==> src/rtl/bsg_dmc_pkg.sv <==
// Shared types for the DMC read-gate calibration logic: sequencer states,
// tap count and a run-length helper used by the window finder.
package bsg_dmc_pkg;

    localparam int dmc_cal_taps_gp = 8;

    typedef enum logic [2:0] {
        CAL_IDLE,
        CAL_SETTLE,
        CAL_ISSUE,
        CAL_WAIT,
        CAL_EVAL,
        CAL_PICK,
        CAL_DONE
    } cal_state_e;

    // Number of contiguous set bits in mask beginning at index start (no wrap).
    function automatic logic [3:0] run_length(input logic [dmc_cal_taps_gp-1:0] mask,
                                              input int start);
        logic [3:0] len;
        logic       stop;
        len  = '0;
        stop = 1'b0;
        for (int j = 0; j < dmc_cal_taps_gp; j++) begin
            if (j >= start && !stop) begin
                if (mask[j]) len = len + 4'd1;
                else         stop = 1'b1;
            end
        end
        return len;
    endfunction

endpackage

==> src/rtl/bsg_dmc_cal_window_finder.sv <==
// Picks the centre tap of the longest run of passing taps; the lowest-starting
// run wins a tie, and an even-length run rounds its centre down.
module bsg_dmc_cal_window_finder
    import bsg_dmc_pkg::*;
(
    input  logic [dmc_cal_taps_gp-1:0] mask_i,
    output logic                       found_o,
    output logic [2:0]                 tap_o
);

    logic [3:0] run_len [dmc_cal_taps_gp];

    for (genvar gi = 0; gi < dmc_cal_taps_gp; gi++) begin : g_run
        assign run_len[gi] = run_length(mask_i, gi);
    end

    logic [3:0] best_len;
    logic [2:0] best_start;

    always_comb begin
        best_len   = '0;
        best_start = '0;
        // Strict '>' keeps the earliest start when lengths tie.
        for (int s = 0; s < dmc_cal_taps_gp; s++) begin
            if (run_len[s] > best_len) begin
                best_len   = run_len[s];
                best_start = 3'(s);
            end
        end
        found_o = (best_len != 4'd0);
        tap_o   = best_start + 3'((best_len - 4'd1) >> 1);
    end

endmodule

==> src/rtl/bsg_dmc_dqs_gate_cal.sv <==
// DQS read-gate calibration: sweeps the 8 gate taps, issues training reads on
// each, and drives the centre of the widest passing window to the PHY.
module bsg_dmc_dqs_gate_cal
    import bsg_dmc_pkg::*;
#(
    parameter int dq_data_width_p = 8,
    parameter int reads_per_tap_p = 4,
    parameter int settle_p        = 8,
    parameter int timeout_p       = 64,
    parameter int default_tap_p   = 0
) (
    input  logic                           clk_i,
    input  logic                           reset_i,
    input  logic                           start_i,
    output logic                           rd_req_o,
    input  logic                           rd_ready_i,
    input  logic                           rddata_valid_i,
    input  logic [2*dq_data_width_p-1:0]   rddata_i,
    input  logic [2*dq_data_width_p-1:0]   expected_i,
    output logic [2:0]                     dqs_sel_cal_o,
    output logic                           busy_o,
    output logic                           done_o,
    output logic                           fail_o,
    output logic [dmc_cal_taps_gp-1:0]     pass_mask_o
);

    localparam int rd_cnt_w_lp     = $clog2(reads_per_tap_p + 1);
    localparam int settle_cnt_w_lp = $clog2(settle_p + 1);
    localparam int to_cnt_w_lp     = $clog2(timeout_p + 1);

    localparam logic [rd_cnt_w_lp-1:0]     reads_lp       = rd_cnt_w_lp'(reads_per_tap_p);
    localparam logic [settle_cnt_w_lp-1:0] settle_last_lp = settle_cnt_w_lp'(settle_p - 1);
    localparam logic [to_cnt_w_lp-1:0]     to_limit_lp    = to_cnt_w_lp'(timeout_p);
    localparam logic [2:0]                 default_tap_lp = 3'(default_tap_p);
    localparam logic [2:0]                 last_tap_lp    = 3'(dmc_cal_taps_gp - 1);

    cal_state_e                   state_reg, state_next;
    logic [2:0]                   tap_reg;
    logic [2:0]                   dqs_sel_reg;
    logic [rd_cnt_w_lp-1:0]       rd_cnt_reg;
    logic [settle_cnt_w_lp-1:0]   settle_cnt_reg;
    logic [to_cnt_w_lp-1:0]       to_cnt_reg;
    logic                         tap_ok_reg;
    logic                         done_reg;
    logic                         fail_reg;
    logic [dmc_cal_taps_gp-1:0]   pass_mask_reg;

    logic       settle_done, timed_out, reads_left, last_tap;
    logic       win_found;
    logic [2:0] win_tap;

    assign settle_done = (settle_cnt_reg == settle_last_lp);
    assign timed_out   = (to_cnt_reg == to_limit_lp);
    assign reads_left  = (rd_cnt_reg < reads_lp);
    assign last_tap    = (tap_reg == last_tap_lp);

    bsg_dmc_cal_window_finder window_finder (
        .mask_i  (pass_mask_reg),
        .found_o (win_found),
        .tap_o   (win_tap)
    );

    always_comb begin
        state_next = state_reg;
        unique case (state_reg)
            CAL_IDLE, CAL_DONE: if (start_i)     state_next = CAL_SETTLE;
            CAL_SETTLE:         if (settle_done) state_next = CAL_ISSUE;
            CAL_ISSUE:          if (rd_ready_i)  state_next = CAL_WAIT;
            CAL_WAIT:           if (rddata_valid_i || timed_out) state_next = CAL_EVAL;
            CAL_EVAL: begin
                if (reads_left)    state_next = CAL_ISSUE;
                else if (last_tap) state_next = CAL_PICK;
                else               state_next = CAL_SETTLE;
            end
            CAL_PICK:           state_next = CAL_DONE;
            default:            state_next = CAL_IDLE;
        endcase
    end

    always_ff @(posedge clk_i) begin
        if (reset_i) begin
            state_reg      <= CAL_IDLE;
            tap_reg        <= '0;
            dqs_sel_reg    <= default_tap_lp;
            rd_cnt_reg     <= '0;
            settle_cnt_reg <= '0;
            to_cnt_reg     <= '0;
            tap_ok_reg     <= 1'b0;
            done_reg       <= 1'b0;
            fail_reg       <= 1'b0;
            pass_mask_reg  <= '0;
        end else begin
            state_reg <= state_next;
            unique case (state_reg)
                CAL_IDLE, CAL_DONE: begin
                    if (start_i) begin
                        tap_reg        <= '0;
                        dqs_sel_reg    <= '0;
                        rd_cnt_reg     <= '0;
                        settle_cnt_reg <= '0;
                        tap_ok_reg     <= 1'b1;
                        done_reg       <= 1'b0;
                        fail_reg       <= 1'b0;
                        pass_mask_reg  <= '0;
                    end
                end
                CAL_SETTLE: begin
                    if (!settle_done) settle_cnt_reg <= settle_cnt_reg + 1'b1;
                end
                CAL_ISSUE: begin
                    if (rd_ready_i) begin
                        to_cnt_reg <= to_cnt_w_lp'(1);
                        if (rd_cnt_reg != reads_lp) rd_cnt_reg <= rd_cnt_reg + 1'b1;
                    end
                end
                CAL_WAIT: begin
                    // A beat landing on the expiry cycle is judged on its data.
                    if (rddata_valid_i ? (rddata_i != expected_i) : timed_out)
                        tap_ok_reg <= 1'b0;
                    if (!timed_out) to_cnt_reg <= to_cnt_reg + 1'b1;
                end
                CAL_EVAL: begin
                    if (!reads_left) begin
                        pass_mask_reg[tap_reg] <= tap_ok_reg;
                        if (!last_tap) begin
                            tap_reg        <= tap_reg + 3'd1;
                            dqs_sel_reg    <= tap_reg + 3'd1;
                            rd_cnt_reg     <= '0;
                            settle_cnt_reg <= '0;
                            tap_ok_reg     <= 1'b1;
                        end
                    end
                end
                CAL_PICK: begin
                    done_reg    <= 1'b1;
                    fail_reg    <= !win_found;
                    dqs_sel_reg <= win_found ? win_tap : default_tap_lp;
                end
                default: ;
            endcase
        end
    end

    assign rd_req_o      = (state_reg == CAL_ISSUE);
    assign busy_o        = (state_reg != CAL_IDLE) && (state_reg != CAL_DONE);
    assign done_o        = done_reg;
    assign fail_o        = fail_reg;
    assign pass_mask_o   = pass_mask_reg;
    assign dqs_sel_cal_o = dqs_sel_reg;

endmodule

==> config.mk <==
export PLATFORM = asap7
export DESIGN_NAME = bsg_dmc_dqs_gate_cal
export DESIGN_NICKNAME = d
export VERILOG_FILES = /design/src/rtl/bsg_dmc_pkg.sv /design/src/rtl/bsg_dmc_cal_window_finder.sv /design/src/rtl/bsg_dmc_dqs_gate_cal.sv
export SDC_FILE = /design/constraint.sdc
export NUM_CORES = 1
export LEC_CHECK = 0
export ABC_CLOCK_PERIOD_IN_PS = 905
export BUFFER_PORTS_ARGS = -buffer_cell BUFx2_ASAP7_75t_R
export CORE_ASPECT_RATIO = 0.8
export CORE_UTILIZATION = 45
export CORNER = TC
export CTS_CLUSTER_SIZE = 30
export DETAILED_ROUTE_END_ITERATION = 12
export GPL_TIMING_DRIVEN = 0
export PLACE_DENSITY_LB_ADDON = 0.2
export SETUP_SLACK_MARGIN = 40.0
export SYNTH_ARGS = -nofsm -noshare
export SYNTH_HDL_FRONTEND = slang
export SYNTH_SLANG_ARGS = --single-unit
==> constraint.sdc <==
# times in ps, capacitances in fF
create_clock -name clk_i -period 905 [get_ports clk_i]
set_clock_uncertainty 5 [all_clocks]
set_input_delay 90.5 -clock clk_i [delete_from_list [all_inputs] [get_ports clk_i]]
set_output_delay 90.5 -clock clk_i [all_outputs]
set_load 1 [all_outputs]
==> results.py, run 1 <==
metrics = {
    "global_route": {
        "grt_usage": 0.0779,
        "grt_pass1_vias": 3414,
        "grt_max_degree": 11,
        "grt_pass1_wl_um": 1560,
        "grt_remaining_overflow": 0,
    },
    "layout": {
        "layout.nets": 506,
        "most-common-layout-cells": "BUFx2 (69), INVx1 (48), AO21x1 (37), DFFHQNx1 (34), NOR2x1 (30)",
        "final_common_cell": "BUFx2",
        "largest_reg_flops": 8,
        "finalInstanceArea_sq_um": 53.5,
        "antennaDiodeCount": 0,
        "area_delta_synth_final_pct": 13.8,
        "drive_above_1_share": 0.381,
    },
    "worst_hold_path": {
        "min_to": "settle_cnt_reg[2]",
        "min_path_type": "reg2reg",
        "hp-start": "settle_cnt_reg[2]",
        "min_path_cells": 1,
    },
    "timing": {
        "max-slew-margin-rel": 0.708,
        "fin_crit_sh": 0.705,
        "rsz0062_at_grt": "false",
        "worst-slew-pin-transition_ps": 93.5,
        "hold_violations": 0,
        "timing.final.max_slew_violations": 0,
        "setup_tns_ps": 0,
        "fin_crit_ps": 638,
        "clock.fmax_mhz": 1570,
        "setup_violations": 0,
    },
    "critical_path": {
        "crit_chain": "BUFx6f -> OR2x6 -> AO21x1 -> OR3x1 -> AO32x1 -> AO21x1 -> AO32x1 -> OR4x1 -> AO32x1 -> BUFx6f -> AOI22x1 -> OAI21x1 -> AOI21x1 -> AO221x2 -> AO31x2 -> AND5x1 -> OR3x1",
        "cp-end-kind": "flop",
        "cpMostUsedCell": "AO32x1",
        "r2r_slack_ps": 267,
        "crit_path_max_fanout": 10,
        "rr_startpoint": "pass_mask_o[5]",
        "arrival_ps": 679,
        "crit_path_max_incr_delay_ps": 62,
        "ff2ff_path_depth": 17,
        "critical_path_class": "reg2reg",
        "r2r-end": "dqs_sel_cal_o[1]",
        "worst_path_max_delay_cell": "AO221x2",
        "worstSetupStartpointType": "flop",
        "crit_required_ps": 946,
    },
    "floorplanning": {
        "ios": 52,
        "die_y_um": 11.1,
        "die_x_um": 13.4,
        "coreArea_sq_um": 102,
        "initial_core_util": 0.463,
        "rows": 33,
        "die_area_sq_um": 150,
    },
    "power": {
        "vdd_drop_max_mv": 1.17,
        "cellLeakagePower_nw": 53.9,
        "power_mw": 0.180,
        "power.density_nw_per_um2": 3360,
    },
    "clock_network": {
        "cts_sinks": 34,
        "clockBufferDepth": 2,
        "cts_resized": 0,
        "path_clk_slew_ps": 21,
        "cts_hold_buf": 0,
        "numCtsBuffers": 5,
        "postCtsSetupRepairBufs": 0,
        "clk_latency_ps": 55,
        "cts-root-buf": "BUFx4",
        "h-tree-depth": 2,
        "cts_tree": "done",
    },
    "routing": {
        "drt_iter0_drc": 77,
        "drc_errors": 0,
        "routed_wl_um": 951,
        "via_per_inst": 7.18,
        "m4_length_um": 96,
        "wirelength_m2_um": 442,
        "firstDrtPassIters": 4,
        "post_drt_wl_per_cell_um": 1.77,
        "routed-via-count": 3850,
        "ant_nets": 0,
        "m3_length_um": 404,
    },
    "yosys": {
        "synth_cells": 412,
        "yosysUniqueCellTypes": 43,
        "ys_seq_elements": 34,
        "async_flop_share": 0,
        "yosysSeqAreaShare": 0.211,
        "synth_area_sq_um": 47.0,
        "ys.flop_type": "DFFHQNx1",
        "synth_nets": 449,
        "yosysWarnings": 1,
        "syn_avg_cell_area_sq_um": 0.114,
    },
    "placement": {
        "placed_area_sq_um": 52.6,
        "globalplace.congestion": 0.569,
        "hpwlAfterDp_um": 748,
        "io_buffers": 50,
    },
    "job": {
        "drv_cap": 0,
    },
    "run_status": {
        "status": "complete, no violations",
    },
}
## cells in the mapped netlist, types with 4 or more instances
cell type	instances	area share
AND2x2	14	0.026
AND3x1	17	0.032
AND4x1	10	0.022
AO21x1	37	0.069
AO221x1	4	0.012
AO32x1	5	0.012
AOI21x1	17	0.042
BUFx2	18	0.028
BUFx6f	4	0.012
DFFHQNx1	34	0.21
INVx1	48	0.045
NAND2x1	29	0.054
NOR2x1	30	0.056
OA211x2	14	0.035
OA21x2	25	0.054
OAI21x1	12	0.030
OR2x2	9	0.017
OR3x1	25	0.047
OR4x1	6	0.013
XNOR2x2	8	0.027
XOR2x2	12	0.041
## report_power, final
group | switching (mW) | internal (mW) | total (mW) | leakage [nW]
Sequential | 0.00462 | 0.0556 | 0.0602 | 7.49
Combinational | 0.0468 | 0.0401 | 0.0870 | 45.3
Clock | 0.0150 | 0.0177 | 0.0327 | 1.11
## layout make-up
| class | instances | area (sq um) |
|---|---|---|
| Inverter | 49 | 2.16 |
| Sequential cell | 34 | 9.91 |
| Multi-Input combinational cell | 306 | 32.9 |
| Clock buffer | 8 | 0.904 |
| Fill cell | 561 | 48.1 |
| Tap cell | 66 | 1.92 |
| Buffer | 23 | 2.01 |
| Timing Repair Buffer | 50 | 3.65 |
## kinds of logic (layout without fill, tap and decap cells)
family                 Yosys count  in the layout  synth area share
AND/OR/NAND/NOR                154            154             0.306
AO/OA/AOI/OAI                  132            132             0.326
buffers and inverters           72            130            0.0887
flip-flops                      34             34             0.211
XOR/XNOR                        20             20            0.0683
## routing by layer
| layer | vias up | part of all wire | GRT usage |
|---|---|---|---|
| M1 | 1562 | - | - |
| M2 | 2097 | 0.46 | 0.211 |
| M3 | 180 | 0.42 | 0.138 |
| M4 | 11 | 0.10 | 0.0217 |
| M5 | 0 | 0.0084 | 0.00737 |
| M6 | 0 | 0 | 0 |
| M7 | - | 0 | 0 |
## worst max-delay path by stage
stage	to	slack, ps	startpoint	depth (start not counted)
after floorplan	dqs_sel_cal_o[1]	301	pass_mask_o[5]	17
after global placement	dqs_sel_cal_o[1]	269	pass_mask_o[5]	17
after detailed placement	dqs_sel_cal_o[1]	269	pass_mask_o[5]	17
after CTS	dqs_sel_cal_o[1]	269	pass_mask_o[5]	17
after global routing	dqs_sel_cal_o[1]	249	pass_mask_o[3]	17
final	dqs_sel_cal_o[1]	267	pass_mask_o[5]	17
## worst max-delay path, delay by kind of cell (launching register included)
family          cells  cell delay, ps
compound gates     10             359
simple gates        5             157
flops               1              55
buf+inv             2              48
## through the flow
| step | std cells | hold slack [ps] | worst slack, ps | util |
|---|---|---|---|---|
| final | 536 | 48.3 | 267 | 0.527 |
| after global routing | 536 | 51.5 | 249 | 0.527 |
| after CTS | 536 | 48.4 | 269 | 0.527 |
| after detailed placement | 528 | 48.2 | 269 | 0.518 |
| after global placement | 528 | 47.8 | 269 | 0.518 |
| after floorplan | 412 | 46.4 | 301 | - |
Power figures use the tool's default switching activity.
==> run 2, diff against run 1 <==
--- a/config.mk
+++ b/config.mk
@@ -5,7 +5,7 @@
 export SDC_FILE = /design/constraint.sdc
 export NUM_CORES = 1
 export LEC_CHECK = 0
-export ABC_CLOCK_PERIOD_IN_PS = 905
+export ABC_CLOCK_PERIOD_IN_PS = 590
 export BUFFER_PORTS_ARGS = -buffer_cell BUFx2_ASAP7_75t_R
 export CORE_ASPECT_RATIO = 0.8
 export CORE_UTILIZATION = 45
==> constraint.sdc (replaced) <==
# times in ps, capacitances in fF
create_clock -name clk_i -period 590 [get_ports clk_i]
set_clock_uncertainty 5 [all_clocks]
set_input_delay 59 -clock clk_i [delete_from_list [all_inputs] [get_ports clk_i]]
set_output_delay 59 -clock clk_i [all_outputs]
set_load 1 [all_outputs]
==> run 2 against run 1 <==
The run now ends with negative setup slack unresolved. Critical path depth rose by 1. First-iteration DRC count is 1.3% higher. Cell count grew 4.9%. Die area stayed put. Setup slack worse by 280 ps. Design area grew 4.8%. Largest power group unchanged. Global-route usage rose by 0.061 points. Clock power increased by 53%. Fmax is 5.7% higher. Non-clock buffer count is 25 higher.
==> results.py, run 2 (synthesized netlist as in run 1, its figures left out) <==
metrics = {
    "clock_network": {
        "cts_sinks": 34,
        "numCtsBuffers": 5,
        "cts_hold_buf": 0,
        "clk_latency_ps": 55,
        "h-tree-depth": 2,
        "cts_tree": "done",
        "cts-root-buf": "BUFx4",
        "path_clk_slew_ps": 21,
        "clockBufferDepth": 2,
    },
    "critical_path": {
        "critical-path-top-delay-family": "compound AO/OA/AOI/OAI gates",
        "crit_path_max_fanout": 7,
        "cp-end-kind": "flop",
        "worst_path_max_delay_cell": "DFFHQNx1",
        "critical_path_class": "reg2reg",
        "cp.buffers_inverters": 3,
        "worstSetupStartpointType": "flop",
        "crit_chain": "BUFx6f -> OR2x6 -> AO21x1 -> OR3x1 -> AO32x1 -> AO21x1 -> AO32x1 -> OR4x1 -> AO32x1 -> BUFx6f -> AND3x2 -> OR3x1 -> AND4x2 -> BUFx6f -> AO221x2 -> AO33x2 -> OA211x2 -> OA211x2",
        "crit_path_max_incr_delay_ps": 54,
        "arrival_ps": 650,
        "crit_required_ps": 636,
    },
    "layout": {
        "final_common_cell": "BUFx2",
        "largest_reg_flops": 8,
        "layout.nets": 532,
        "n_fill_cell": 571,
        "area_delta_synth_final_pct": 19.2,
        "most-common-layout-cells": "BUFx2 (67), INVx1 (47), AO21x1 (37), DFFHQNx1 (34), NOR2x1 (30)",
        "fin_cells": 562,
        "drive_above_1_share": 0.413,
        "final_core_util": 0.552,
        "finalInstanceArea_sq_um": 56.0,
        "antennaDiodeCount": 0,
    },
    "placement": {
        "placed_area_sq_um": 52.6,
        "pre_cts_ws_ps": -32.0,
        "hpwlAfterDp_um": 734,
        "globalplace.congestion": 0.571,
        "io_buffers": 50,
        "dpl.cell_count": 528,
    },
    "routing": {
        "via_per_inst": 7.10,
        "ant_nets": 0,
        "firstDrtPassIters": 4,
        "drt_iter0_drc": 78,
        "routed-via-count": 3989,
        "drc_errors": 0,
        "post_drt_wl_per_cell_um": 1.73,
        "routed_wl_um": 974,
    },
    "power": {
        "vdd_drop_max_mv": 1.55,
        "power_mw": 0.276,
        "power.density_nw_per_um2": 4930,
        "cellLeakagePower_nw": 60.1,
    },
    "global_route": {
        "grt_usage": 0.0785,
        "grt_pass1_wl_um": 1580,
        "grt_remaining_overflow": 0,
        "grt_max_degree": 11,
        "grt_pass1_vias": 3556,
    },
    "floorplanning": {
        "coreArea_sq_um": 102,
        "ios": 52,
        "initial_core_util": 0.463,
        "die_area_sq_um": 150,
        "die_x_um": 13.4,
        "rows": 33,
        "die_y_um": 11.1,
    },
    "run_status": {
        "violations": "negative setup slack",
        "status": "complete, but fails checks",
    },
    "job": {
        "drv_cap": 0,
    },
    "timing": {
        "max-slew-margin-rel": 0.763,
        "clock.fmax_mhz": 1660,
        "fin_crit_sh": 1.02,
        "rsz0062_at_grt": "true",
        "hold_violations": 0,
        "setup_violations": 2,
        "worst-slew-pin-transition_ps": 76.0,
        "fin_crit_ps": 604,
        "setup_tns_ps": -14.1,
        "holdWs_ps": 29.0,
        "timing.final.max_slew_violations": 0,
        "setup_ws_ps": -13.9,
    },
    "worst_hold_path": {
        "min_path_type": "in2reg",
    },
}
run 2: metal layers:
layer / vias to the layer above / GRT usage / wire [um]
M7: - / 0 / 0
M5: 0 / 0.00822 / 7
M4: 17 / 0.0209 / 100
M2: 2150 / 0.206 / 440
M3: 206 / 0.145 / 426
M6: 0 / 0 / 0
M1: 1616 / - / -
run 2: area by class of cell:
cell class / instances / area (sq um) / share of cell area
clock buffers: 8 / 0.904 / 0.0161
well taps: 66 / 1.92 / 0.0344
plain buffers: 23 / 2.07 / 0.0370
multi-input cells: 307 / 33.1 / 0.591
inverters: 49 / 2.17 / 0.0388
repair buffers: 75 / 5.95 / 0.106
flip-flops and latches: 34 / 9.91 / 0.177
run 2: path summary, 6_finish.rpt:
path | from | end | slack, ps | cells after the start
worst min register to register | settle_cnt_reg[2] | settle_cnt_reg[2] | 48 | 1
worst max register to register | pass_mask_o[5] | dqs_sel_cal_o[2] | -14 | 18
worst min-delay path | reset_i | fail_o | 29 | 2
worst max-delay path | pass_mask_o[5] | dqs_sel_cal_o[2] | -14 | 18
run 2: worst reg2reg max path: cells and delay by family (launching register included):
kind | cells | stage delay [ps]
AOI/OAI and AO/OA | 9 | 310
DFF | 1 | 54
and+or+nand+nor | 6 | 166
buffers and inverters | 3 | 65
run 2: timing repair:
| item | 4_1_cts | 5_1_grt |
|---|---|---|
| pin swaps | 8 | 15 |
| hold endpoints to repair | 0 | 0 |
| setup buffers | 14 | 11 |
| setup endpoints to repair | 4 | 4 |
| cloned | 1 | 0 |
| resized for setup | 2 | 3 |
run 2: power by group:
part           switching, mW  total (mW)  leakage [nW]  internal [mW]
logic                 0.0715       0.134          51.5         0.0624
registers            0.00706      0.0923          7.49         0.0852
clock network         0.0230      0.0501          1.11         0.0271
==> run 3, diff against run 2 <==
--- a/config.mk
+++ b/config.mk
@@ -15,6 +15,7 @@
 export GPL_TIMING_DRIVEN = 0
 export PLACE_DENSITY_LB_ADDON = 0.2
 export SETUP_SLACK_MARGIN = 40.0
+export SKIP_CTS_REPAIR_TIMING = 1
 export SYNTH_ARGS = -nofsm -noshare
 export SYNTH_HDL_FRONTEND = slang
 export SYNTH_SLANG_ARGS = --single-unit
==> run 3 against run 2 <==
The run still ends with negative setup slack unresolved. Register-to-register slack got worse by 8 ps. Utilization fell by 0.65 points. Global-route usage fell by 0.22 points. Fmax fell by 1.2%. Power barely moved. Critical path depth did not move. Design area fell by 1.2%. Combinational power barely moved. Via count fell by 1.3%. Wire length fell by 1.5%.
==> results.py, run 3 (synthesized netlist as in run 1, its figures left out) <==
metrics = {
    "layout": {
        "final_core_util": 0.545,
        "area_delta_synth_final_pct": 17.8,
        "multiInputGateArea_sq_um": 33.0,
        "layout.nets": 526,
        "most-common-layout-cells": "BUFx2 (67), INVx1 (48), AO21x1 (37), DFFHQNx1 (34), NOR2x1 (30)",
        "fin_cells": 556,
        "final_common_cell": "BUFx2",
        "n_fill_cell": 556,
        "largest_reg_flops": 8,
        "seq_area_sq_um": 9.91,
        "antennaDiodeCount": 0,
        "drive_above_1_share": 0.404,
    },
    "placement": {
        "io_buffers": 50,
        "hpwlAfterDp_um": 734,
        "globalplace.congestion": 0.571,
        "dpl.cell_count": 528,
    },
    "worst_hold_path": {
        "hp-start": "reset_i",
        "min_to": "fail_o",
        "min_path_type": "in2reg",
        "min_path_cells": 2,
    },
    "timing": {
        "clock.fmax_mhz": 1640,
        "fin_crit_sh": 1.04,
        "setup_violations": 3,
        "rsz0062_at_grt": "true",
        "max-slew-margin-rel": 0.763,
        "fin_crit_ps": 611,
        "worst-slew-pin-transition_ps": 75.7,
        "setup_ws_ps": -21.5,
        "timing.final.max_slew_violations": 0,
        "hold_violations": 0,
    },
    "global_route": {
        "grt_pass1_vias": 3465,
        "grt_max_degree": 11,
        "grt_usage": 0.0762,
        "grt_pass1_wl_um": 1540,
        "grt_remaining_overflow": 0,
    },
    "routing": {
        "post_drt_wl_per_cell_um": 1.72,
        "drc_errors": 0,
        "via_per_inst": 7.08,
        "wirelength_m2_um": 451,
        "firstDrtPassIters": 3,
        "drt_iter0_drc": 68,
        "routed-via-count": 3939,
        "ant_nets": 0,
        "m4_length_um": 80,
        "m3_length_um": 419,
        "routed_wl_um": 959,
    },
    "clock_network": {
        "h-tree-depth": 2,
        "cts-root-buf": "BUFx4",
        "clk_latency_ps": 55,
        "cts_sinks": 34,
        "clockBufferDepth": 2,
        "cts_tree": "done",
        "path_clk_slew_ps": 22,
        "numCtsBuffers": 5,
    },
    "power": {
        "comb_power_share": 0.484,
        "power.net_switching_mw": 0.102,
        "p_int_mw": 0.175,
        "p_seq_frac": 0.334,
        "power.density_nw_per_um2": 4990,
        "p_clk_frac": 0.182,
        "vdd_drop_max_mv": 1.55,
        "swShare": 0.368,
        "cellLeakagePower_nw": 58.5,
    },
    "critical_path": {
        "crit_path_max_fanout": 7,
        "rr_startpoint": "pass_mask_o[5]",
        "r2r-end": "dqs_sel_cal_o[2]",
        "crit_start": "pass_mask_o[5]",
        "critical_path_class": "reg2reg",
        "ff2ff_path_depth": 18,
        "critical-path-top-delay-family": "compound AO/OA/AOI/OAI gates",
        "crit_chain": "BUFx6f -> OR2x6 -> AO21x1 -> OR3x1 -> AO32x1 -> AO21x1 -> AO32x1 -> OR4x1 -> AO32x1 -> BUFx6f -> AND3x2 -> OR3x1 -> AND4x2 -> BUFx6f -> AO221x2 -> AO33x2 -> OA211x2 -> OA211x2",
        "r2r_slack_ps": -21,
        "arrival_ps": 658,
        "worst_path_max_delay_cell": "DFFHQNx1",
        "cp-end-kind": "flop",
        "crit_path_max_incr_delay_ps": 54,
        "crit_required_ps": 637,
        "cp.buffers_inverters": 3,
        "worstSetupStartpointType": "flop",
    },
    "floorplanning": {
        "die_y_um": 11.1,
        "die_x_um": 13.4,
        "initial_core_util": 0.463,
        "die_area_sq_um": 150,
        "rows": 33,
        "coreArea_sq_um": 102,
        "ios": 52,
    },
    "run_status": {
        "violations": "negative setup slack",
        "status": "complete, but fails checks",
    },
    "job": {
        "drv_cap": 0,
    },
}
run 3: power groups by stage:
stage / sequential (mW) / clock [mW] / combinational (mW)
detailed placement: 0.0954 / 0 / 0.132
floorplan: 0.0946 / 0 / 0.110
finish: 0.0923 / 0.0503 / 0.134
global route: 0.0929 / 0.0529 / 0.141
global placement: 0.0953 / 0 / 0.132
CTS: 0.0924 / 0.0507 / 0.133
run 3: metrics by stage:
step | worst slack (ps) | instance area [sq um] | setup TNS, ps | hold slack (ps) | total power, mW
after floorplan | -1.78 | 47.0 | -1.78 | 46.4 | 0.205
after global placement | -29.6 | 52.6 | -73.6 | 47.8 | 0.227
after detailed placement | -32.0 | 52.6 | -77.5 | 48.7 | 0.228
after CTS | -35.8 | 53.5 | -89.2 | 29.6 | 0.276
after global routing | -28.4 | 55.4 | -71.3 | 30.9 | 0.287
final | -21.5 | 55.4 | -40.2 | 28.2 | 0.276
run 3: layout make-up:
type | count | share of cell area
Clock buffer | 8 | 0.0163
Timing Repair Buffer | 69 | 0.0969
Buffer | 23 | 0.0374
Sequential cell | 34 | 0.179
Inverter | 49 | 0.0390
Multi-Input combinational cell | 307 | 0.597
Tap cell | 66 | 0.0348
run 3: worst max path at each step:
stage,slack [ps],depth (start not counted),end
after floorplan,-2,17,dqs_sel_cal_o[2]
after global placement,-30,17,dqs_sel_cal_o[2]
after detailed placement,-32,17,dqs_sel_cal_o[1]
after CTS,-36,17,dqs_sel_cal_o[2]
after global routing,-28,18,dqs_sel_cal_o[2]
final,-21,18,dqs_sel_cal_o[2]
run 3: metal layers:
metal | share of wire | GRT usage
M5 | 0.0073 | 0.00822
M7 | 0 | 0
M2 | 0.47 | 0.203
M3 | 0.44 | 0.138
M4 | 0.083 | 0.0209
M6 | 0 | 0
